$ cat src/rtl/synchronization_client_core_if.sv
// Bundle of the barrier client's thread-request, account-message and release signals.
// The master side drives requests, network readiness and releases; the slave side is the client core.
interface synchronization_client_core_if #(
    parameter int THREAD_NUMB  = 8,
    parameter int TILE_COUNT   = 16,
    parameter int BARRIER_ID_W = 10,
    parameter int CNT_W        = 10
);
    localparam int THW   = $clog2(THREAD_NUMB);
    localparam int TW    = $clog2(TILE_COUNT);
    localparam int MSG_W = BARRIER_ID_W + CNT_W + TW;

    logic                    core_req_valid;
    logic [THW-1:0]          core_req_thread;
    logic [BARRIER_ID_W-1:0] core_req_barrier_id;
    logic [CNT_W-1:0]        core_req_cnt_setup;
    logic [THREAD_NUMB-1:0]  bc_release_val;
    logic                    acc_mess_valid;
    logic [MSG_W-1:0]        acc_mess;
    logic [TW-1:0]           acc_dest;
    logic                    net_available;
    logic                    rel_valid;
    logic [BARRIER_ID_W-1:0] rel_barrier_id;

    modport master (
        output core_req_valid, core_req_thread, core_req_barrier_id, core_req_cnt_setup,
        output net_available, rel_valid, rel_barrier_id,
        input  bc_release_val, acc_mess_valid, acc_mess, acc_dest
    );

    modport slave (
        input  core_req_valid, core_req_thread, core_req_barrier_id, core_req_cnt_setup,
        input  net_available, rel_valid, rel_barrier_id,
        output bc_release_val, acc_mess_valid, acc_mess, acc_dest
    );
endinterface

$ cat src/rtl/synchronization_client_core.sv
// Per-tile barrier client: stalls requesting threads, sends one account message per
// request to the barrier's home tile, and wakes waiting threads on a matching release.
module synchronization_client_core #(
    parameter int THREAD_NUMB  = 8,
    parameter int TILE_COUNT   = 16,
    parameter int TILE_ID      = 0,
    parameter int BARRIER_ID_W = 10,
    parameter int CNT_W        = 10
) (
    input  logic                          clk,
    input  logic                          reset,
    synchronization_client_core_if.slave  bus
);
    localparam int THW   = $clog2(THREAD_NUMB);
    localparam int TW    = $clog2(TILE_COUNT);
    localparam int MSG_W = BARRIER_ID_W + CNT_W + TW;
    localparam logic [TW-1:0] TILE_SRC = TW'(TILE_ID);

    typedef enum logic [1:0] {
        IDLE    = 2'd0,
        PENDING = 2'd1,
        WAIT    = 2'd2
    } thread_state_e;

    logic [THREAD_NUMB-1:0]                   pending_vec;
    logic [THREAD_NUMB-1:0]                   release_vec;
    logic [THREAD_NUMB-1:0][BARRIER_ID_W-1:0] id_vec;
    logic [THREAD_NUMB-1:0][CNT_W-1:0]        cnt_vec;

    logic             grant_found;
    logic [THW-1:0]   grant_idx;
    logic [THW-1:0]   rr_cand;
    logic [THW-1:0]   ptr_reg;
    logic             load_en;
    logic             msg_valid_reg;
    logic [MSG_W-1:0] msg_reg;
    logic [TW-1:0]    dest_reg;

    // First PENDING thread at or after the pointer, wrapping around.
    always_comb begin
        grant_found = 1'b0;
        grant_idx   = '0;
        rr_cand     = '0;
        for (int k = 0; k < THREAD_NUMB; k++) begin
            rr_cand = ptr_reg + THW'(k);
            if (!grant_found && pending_vec[rr_cand]) begin
                grant_found = 1'b1;
                grant_idx   = rr_cand;
            end
        end
    end

    assign load_en = (!msg_valid_reg || bus.net_available) && grant_found;

    for (genvar gi = 0; gi < THREAD_NUMB; gi++) begin : g_thread
        thread_state_e           state_reg;
        thread_state_e           state_next;
        logic [BARRIER_ID_W-1:0] id_reg;
        logic [CNT_W-1:0]        cnt_reg;
        logic                    release_reg;
        logic                    req_hit;
        logic                    grant_hit;
        logic                    rel_hit;

        assign req_hit   = bus.core_req_valid && (bus.core_req_thread == THW'(gi));
        assign grant_hit = load_en && (grant_idx == THW'(gi));
        assign rel_hit   = bus.rel_valid && (bus.rel_barrier_id == id_reg);

        always_comb begin
            state_next = state_reg;
            unique case (state_reg)
                IDLE:    if (req_hit)   state_next = PENDING;
                PENDING: if (grant_hit) state_next = WAIT;
                WAIT:    if (rel_hit)   state_next = IDLE;
                default:                state_next = IDLE;
            endcase
        end

        always_ff @(posedge clk or negedge reset) begin
            if (!reset) begin
                state_reg   <= IDLE;
                release_reg <= 1'b1;
                id_reg      <= '0;
                cnt_reg     <= '0;
            end else begin
                state_reg   <= state_next;
                release_reg <= (state_next == IDLE);
                if (state_reg == IDLE && req_hit) begin
                    id_reg  <= bus.core_req_barrier_id;
                    cnt_reg <= bus.core_req_cnt_setup;
                end
            end
        end

        assign pending_vec[gi] = (state_reg == PENDING);
        assign release_vec[gi] = release_reg;
        assign id_vec[gi]      = id_reg;
        assign cnt_vec[gi]     = cnt_reg;
    end

    // Single-entry output register; payload only changes on a load, so it holds under backpressure.
    always_ff @(posedge clk or negedge reset) begin
        if (!reset) begin
            msg_valid_reg <= 1'b0;
            msg_reg       <= '0;
            dest_reg      <= '0;
            ptr_reg       <= '0;
        end else if (load_en) begin
            msg_valid_reg <= 1'b1;
            msg_reg       <= {id_vec[grant_idx], cnt_vec[grant_idx], TILE_SRC};
            dest_reg      <= id_vec[grant_idx][TW-1:0];
            ptr_reg       <= grant_idx + THW'(1);
        end else if (bus.net_available) begin
            msg_valid_reg <= 1'b0;
        end
    end

    assign bus.bc_release_val = release_vec;
    assign bus.acc_mess_valid = msg_valid_reg;
    assign bus.acc_mess       = msg_reg;
    assign bus.acc_dest       = dest_reg;
endmodule

$ cat src/flat_wrapper.sv
// flat-port wrapper written by rule: the top's interface ports become plain ports
module synchronization_client_core_flat 
#(
    parameter int THREAD_NUMB  = 8,
    parameter int TILE_COUNT   = 16,
    parameter int TILE_ID      = 0,
    parameter int BARRIER_ID_W = 10,
    parameter int CNT_W        = 10
)
  (clk, reset, bus_core_req_valid, bus_core_req_thread, bus_core_req_barrier_id, bus_core_req_cnt_setup, bus_net_available, bus_rel_valid, bus_rel_barrier_id, bus_bc_release_val, bus_acc_mess_valid, bus_acc_mess, bus_acc_dest);
  synchronization_client_core_if #(.THREAD_NUMB(THREAD_NUMB), .TILE_COUNT(TILE_COUNT), .BARRIER_ID_W(BARRIER_ID_W), .CNT_W(CNT_W)) bus_i ();
  input  logic clk;
  input  logic reset;
  input wire logic [$bits(bus_i.core_req_valid)-1:0] bus_core_req_valid;
  input wire logic [$bits(bus_i.core_req_thread)-1:0] bus_core_req_thread;
  input wire logic [$bits(bus_i.core_req_barrier_id)-1:0] bus_core_req_barrier_id;
  input wire logic [$bits(bus_i.core_req_cnt_setup)-1:0] bus_core_req_cnt_setup;
  input wire logic [$bits(bus_i.net_available)-1:0] bus_net_available;
  input wire logic [$bits(bus_i.rel_valid)-1:0] bus_rel_valid;
  input wire logic [$bits(bus_i.rel_barrier_id)-1:0] bus_rel_barrier_id;
  output wire logic [$bits(bus_i.bc_release_val)-1:0] bus_bc_release_val;
  output wire logic [$bits(bus_i.acc_mess_valid)-1:0] bus_acc_mess_valid;
  output wire logic [$bits(bus_i.acc_mess)-1:0] bus_acc_mess;
  output wire logic [$bits(bus_i.acc_dest)-1:0] bus_acc_dest;
  assign bus_i.core_req_valid = bus_core_req_valid;
  assign bus_i.core_req_thread = bus_core_req_thread;
  assign bus_i.core_req_barrier_id = bus_core_req_barrier_id;
  assign bus_i.core_req_cnt_setup = bus_core_req_cnt_setup;
  assign bus_i.net_available = bus_net_available;
  assign bus_i.rel_valid = bus_rel_valid;
  assign bus_i.rel_barrier_id = bus_rel_barrier_id;
  assign bus_bc_release_val = bus_i.bc_release_val;
  assign bus_acc_mess_valid = bus_i.acc_mess_valid;
  assign bus_acc_mess = bus_i.acc_mess;
  assign bus_acc_dest = bus_i.acc_dest;
  synchronization_client_core #(.THREAD_NUMB(THREAD_NUMB), .TILE_COUNT(TILE_COUNT), .TILE_ID(TILE_ID), .BARRIER_ID_W(BARRIER_ID_W), .CNT_W(CNT_W)) u_core (.clk(clk), .reset(reset), .bus(bus_i));
endmodule
$ cat config.mk
export PLATFORM = asap7
export DESIGN_NAME = synchronization_client_core_flat
export DESIGN_NICKNAME = d
export VERILOG_FILES = /design/src/rtl/synchronization_client_core_if.sv /design/src/rtl/synchronization_client_core.sv /design/src/flat_wrapper.sv
export SDC_FILE = /design/constraint.sdc
export NUM_CORES = 1
export LEC_CHECK = 0
export ABC_AREA = 1
export BUFFER_PORTS_ARGS = -buffer_cell BUFx2_ASAP7_75t_R
export CAP_MARGIN = 20
export CORE_MARGIN = 2
export CORE_UTILIZATION = 40
export CORNER = BC
export CTS_CLUSTER_SIZE = 16
export DETAILED_ROUTE_END_ITERATION = 10
export GPL_ROUTABILITY_DRIVEN = 1
export PLACE_DENSITY = 0.59
export SYNTH_ARGS = -nofsm -noshare
export SYNTH_HDL_FRONTEND = slang
export SYNTH_SLANG_ARGS = --single-unit
export TNS_END_PERCENT = 1
$ cat constraint.sdc
# times in ps, capacitances in fF
create_clock -name clk -period 813 [get_ports clk]
set_input_delay 121.95 -clock clk [delete_from_list [all_inputs] [get_ports clk]]
set_output_delay 121.95 -clock clk [all_outputs]
set_load 5 [all_outputs]
After elaboration in Yosys (flattened, before gate mapping)
Cells that the tools add are included.
Widths: inputs -> output; s select.
{"block": "word_totals", "ff_bits": 212, "latchBits": 0, "ramBits": 0, "romBits": 0, "inputBits": 38, "out_inout_bits": 37, "word_cells": 229, "n_memories": 0}
{"block": "op_classes", "n_addsub": 8, "mul": 0, "div_mod_pow": 0, "n_lt_le_gt_ge": 9, "n_eq_ne": 38, "shift": 0, "n_mux": 70, "bitwise_logic": 0, "reduce_logical": 68}
{"operator": "$eq 10x10->1", "n": 8}
{"operator": "$bmux 10 s3", "n": 2}
{"operator": "$mux 2", "n": 24}
{"operator": "$pmux 2 s3", "n": 8}
{"operator": "$logic_and 1x1->1", "n": 40}
{"operator": "$lt 3x4->1 const B", "n": 9}
{"operator": "$logic_not 2->1", "n": 16}
{"operator": "$bmux 1 s3", "n": 8}
{"operator": "$eq 3x3->1 const B", "n": 8}
{"operator": "$mux 3", "n": 8}
{"operator": "$mux 10", "n": 2}
{"operator": "$mux 1", "n": 18}
{"operator": "$eq 2x1->1 const B", "n": 8}
{"operator": "$eq 2x2->1 const B", "n": 8}
{"operator": "$add 3x3->3 const B", "n": 4}
{"operator": "$eq 3x2->1 const B", "n": 4}
{"operator": "$logic_not 1->1", "n": 8}
{"operator": "$add 3x1->3 const B", "n": 2}
{"operator": "$add 3x2->3 const B", "n": 2}
{"operator": "$eq 3x1->1 const B", "n": 2}
{"operator": "$logic_not 3->1", "n": 2}
{"operator": "$reduce_bool 2->1", "n": 1}
{"operator": "$logic_or 1x1->1", "n": 1}

Logic depth before layout (Yosys ltp)
{"block": "depth", "word_depth": 30, "ltp_mapped": 20, "mapped_depth_nobuf": 18}

Worst setup path after synthesis
No wires, ideal clock.
{"block": "synth_timing", "kind": "register to register", "startpoint": "reg u_core.ptr_reg[0]", "endpoint": "reg u_core.dest_reg[0] (netlist: u_core.bus.acc_dest[0])", "setup_time_ps": 15.4, "t_arrival_ps": 321.9, "t_required_ps": 797.6, "path_slack_ps": 475.7, "stages_incl_launch_ff": 18, "path_buffers": 3, "synth_period_minus_slack_ps": 337.3, "cell_sequence": "DFFASRHQNx1 BUFx6f INVx4 BUFx6f AOI21x1 OAI21x1 AND3x1 INVx1 NAND2x1 INVx2 NAND3x2 NOR2x2 AOI21x1 INVx2 NOR2x2 BUFx6f OAI21x1 NAND3x1"}
{"block": "synth_between", "elab_chain_cells": 26, "elab_cells_between_ends": 56, "cone_classes": "add/sub: 7; mux: 34; reduce/logical: 15"}
{"item": "start: declaration", "line_no": "synchronization_client_core.sv:33", "source": "logic [THW-1:0] ptr_reg;"}
{"item": "start signal: assignment", "line_no": "synchronization_client_core.sv:112", "source": "ptr_reg <= grant_idx + THW'(1);"}
{"item": "parallel branches: the longest is 26 deep, another holds $add 3x1->3"}
{"item": "end signal: assignment", "line_no": "synchronization_client_core.sv:111", "source": "dest_reg <= id_vec[grant_idx][TW-1:0];"}
{"item": "end: declaration", "line_no": "synchronization_client_core.sv:37", "source": "logic [TW-1:0] dest_reg;"}
Several ways; the timed one is not identified. The select of a mux whose other input is x is not followed.
A chain may end at the register's enable or synchronous reset.

Worst setup path after layout
{"block": "layout_timing", "startpoint": "reg u_core.ptr_reg[0]", "endpoint": "reg u_core.g_thread[4].release_reg"}
{"block": "layout_between", "elab_chain_cells": 29, "elab_cells_between_ends": 59, "cone_classes": "add/sub: 7; eq/ne: 1; mux: 34; reduce/logical: 17"}
{"item": "parallel branches: the longest is 25 deep, another holds $add 3x1->3"}
{"item": "$logic_and 1x1->1 *", "line_no": "synchronization_client_core.sv:66", "source": "assign grant_hit = load_en && (grant_idx == THW'(gi));"}
{"item": "$mux 2 *", "line_no": "synchronization_client_core.sv:73", "source": "PENDING: if (grant_hit) state_next = WAIT;"}
{"item": "$pmux 2 s3 *", "line_no": "synchronization_client_core.sv:71", "source": "unique case (state_reg)"}
{"item": "via u_core.g_thread[4].state_next[0]", "line_no": "synchronization_client_core.sv:57", "source": "thread_state_e state_next;"}
{"item": "$logic_not 2->1 *", "line_no": "synchronization_client_core.sv:87", "source": "release_reg <= (state_next == IDLE);"}
{"item": "end signal: assignment", "line_no": "synchronization_client_core.sv:87"}
{"item": "end: declaration", "line_no": "synchronization_client_core.sv:60", "source": "logic release_reg;"}
Mark *: on every way through the listed nets, which the timed path passes. The select of a mux whose other input is x is not followed.

==> out/metrics.yaml <==
ant_nets: 0
final_max_slew_viol_count: 0
holdPathStages: 2
run_status: "finished, final reports clean"
post-cts-setup-buffer-count: 0
die_h_um: 26.98
hold_class: "flop to flop"
crit_chain: "BUFx3, XNOR2x1, OAI21x1, NAND2x1, NOR2x1, INVx1, AND2x2, INVx1, NAND3x1, NOR2x1, NOR2x1, NAND2x2, BUFx6f, NOR2x2, INVx2, NOR2x1, NAND2x1, AO21x2, NOR2x1"
nets: 1807
crit_arrival_ps: 629
io_buffer_count: 70
hold_end: "u_core.g_thread[5].cnt_reg[7]"
crit_slowest_cell: "DFFASRHQNx1"
grt_usage: 0.09835
rr_worst_depth: 19
grt-ovfl-total: 0
hold_viol_final: 0
netlist-cell-type-count: 43
regArea_sq_um: 78.85
start_kind: "flop"
routed-wl-m3_um: 3063
num_antenna_cells: 0
netlist_instances: 1586
cp_data_required_time_ps: 866
hpwl_um: 3964
worstSetupEndpointType: "flop"
wl_m2_um: 2265
wl_um: 6159
timing.rr.end: "u_core.g_thread[4].release_reg"
fin_crit_sh: 0.7094
cts-root-buf: "BUFx8"
worst-path-max-fanout: 81
wl_per_cell_um: 3.181
fin_tns_setup_ps: 0
first_pass_iters: 4
ys.flop_type: "DFFASRHQNx1"
final_layout_size_suffix_gt1_frac: 0.1120
setup_viol_count_final: 0
r2r_start: "u_core.ptr_reg[0]"
cts_sinks: 208
fillers: 2654
areaGrowthSynthToFinish_pct: 7.457
drt-initial-drc-count: 309
die_area_sq_um: 727.7
coreArea_sq_um: 519.3
cts_max_level: 1
syn_avg_cell_area_sq_um: 0.1331
start_util: 0.4066
synth_warnings: 1
hp-start: "u_core.g_thread[5].cnt_reg[7]"
cp.depth: 19
synth_area_sq_um: 211.1
fin_skew_ps: 6.533
place_congestion: 0.6232
rows: 84
crit_path_frequent_cell: "NOR2x1"
tightest_slew_ps: 258.1
cts_resized: 0
ios: 75
grt_max_degree: 82
maxCapViolations: 0
insertion_delay_ps: 67
relSlewSlack: 0.1934
post-route-min-period_ps: 576.8
cp_top_family: "simple AND/OR/NAND/NOR gates"
rsz0062_at_grt: "false"
multi_input_area_sq_um: 111.0
synth-async-reset-ratio: 1.000
cts_inserted_buffers: 16
clockBufferDepth: 3
timing.fmax_mhz: 1734
synth-seq-cells: 208
routed_via_density: 8.203
grt_pass1_wl_um: 8800
synth.yosys.seq_area_share: 0.3734
postCtsHoldBufs: 0
tritoncts: "built"
routed-wl-m4_um: 679
vias: 15880
critPathKind: "flop to flop"
path_buf_inv: 5
cp_slowest_stage_delay_ps: 86
clk_pin_slew_ps: 10
rrSetupSlack_ps: 236
die_w_um: 26.98
grt_pass1_vias: 13520
drc: 0
-- cells in the mapped netlist, types with 6 or more instances --
master,count,area share
XNOR2x2,30,0.023
AO21x2,6,0.0029
NAND3x1,108,0.082
BUFx3,10,0.0041
AO21x1,190,0.079
BUFx6f,8,0.0055
DFFASRHQNx1,208,0.37
OA211x2,7,0.0039
AOI21x1,120,0.066
AND3x1,130,0.054
INVx1,241,0.050
AO221x1,14,0.0097
XOR2x2,10,0.0076
BUFx2,108,0.037
NAND2x2,6,0.0041
AND2x2,14,0.0058
OR5x1,7,0.0039
OR3x1,8,0.0033
AO22x1,19,0.012
OAI21x1,159,0.088
NOR2x1,89,0.037
NAND2x1,49,0.020
-- layout make-up --
type,count,share of cell area
well taps,168,0.02159
clock buffers,16,0.02069
clock inverters,1,0.001671
tie cells,212,0.04087
multi-input cells,999,0.4893
inverters,247,0.04813
flip-flops and latches,208,0.3475
repair buffers,85,0.03020
-- layer usage --
layer | vias up | global-route usage | share of wire
M7 | - | 0 | 0
M6 | 0 | 0 | 0
M5 | 0 | 0.01503 | 0.024
M4 | 90 | 0.02193 | 0.11
M3 | 1171 | 0.2061 | 0.50
M2 | 9214 | 0.2323 | 0.37
M1 | 5406 | - | -
-- how the worst max path moves through the flow --
stage                                  from                               to  slack, ps
after floorplan           u_core.ptr_reg[0]           u_core.bus.acc_dest[0]        476
after global placement    u_core.ptr_reg[0]  u_core.g_thread[7].state_reg[0]        263
after detailed placement  u_core.ptr_reg[0]  u_core.g_thread[7].state_reg[0]        256
after CTS                 u_core.ptr_reg[0]  u_core.g_thread[7].state_reg[0]        252
after global routing      u_core.ptr_reg[0]   u_core.g_thread[4].release_reg        225
final                     u_core.ptr_reg[0]   u_core.g_thread[4].release_reg        236
-- stage by stage --
step	utilization	worst slack [ps]	std cells	instance area, sq um	hold WS [ps]
after floorplan	-	475.7	1796	220.3	48.18
after global placement	0.4272	262.8	1919	221.8	49.42
after detailed placement	0.4272	255.6	1919	221.8	49.37
after CTS	0.4369	251.7	1936	226.9	49.96
after global routing	0.4369	224.9	1936	226.9	50.88
final	0.4369	236.2	1936	226.9	49.68
-- worst reg2reg max path, stage delays in order (launching register included) --
cell and delay [ps]:
DFFASRHQNx1 86, BUFx3 45, XNOR2x1 65, OAI21x1 26, NAND2x1 17, NOR2x1 14
INVx1 9, AND2x2 19, INVx1 16, NAND3x1 24, NOR2x1 12, NOR2x1 15
NAND2x2 8, BUFx6f 21, NOR2x2 111, INVx2 13, NOR2x1 23, NAND2x1 11
AO21x2 24, NOR2x1 7
-- placed cells by master (no fill, tap or decap), types with 6 or more instances in the layout --
cell | synthesis | final
INVx1 | 241 | 241
DFFASRHQNx1 | 208 | 208
TIEHIx1 | 1 | 208
AO21x1 | 190 | 190
OAI21x1 | 159 | 159
AND3x1 | 130 | 130
AOI21x1 | 120 | 120
NAND3x1 | 108 | 108
NOR2x1 | 89 | 88
BUFx2 | 108 | 69
NAND2x1 | 49 | 48
XNOR2x2 | 30 | 30
AO22x1 | 19 | 19
AND2x2 | 14 | 14
AO221x1 | 14 | 14
BUFx16f | 0 | 13
XOR2x2 | 10 | 10
OR3x1 | 8 | 8
BUFx3 | 10 | 8
NAND2x2 | 6 | 7
OR5x1 | 7 | 7
OA211x2 | 7 | 7
BUFx6f | 8 | 7
NOR2x2 | 5 | 6
AO21x2 | 6 | 6
-- logic make-up (layout without fill, tap and decap cells) --
group | after synthesis | after routing | synth area share
flip-flops | 208 | 208 | 0.3734
buffers and inverters | 377 | 349 | 0.1009
AND/OR/NAND/NOR | 434 | 434 | 0.2274
XOR/XNOR | 41 | 41 | 0.03121
AO/OA/AOI/OAI | 524 | 524 | 0.2667
other | 2 | 212 | 0.0004143
Power is not shown: default switching activity piles up to over one toggle a cycle in this logic, so the estimate is an artifact.
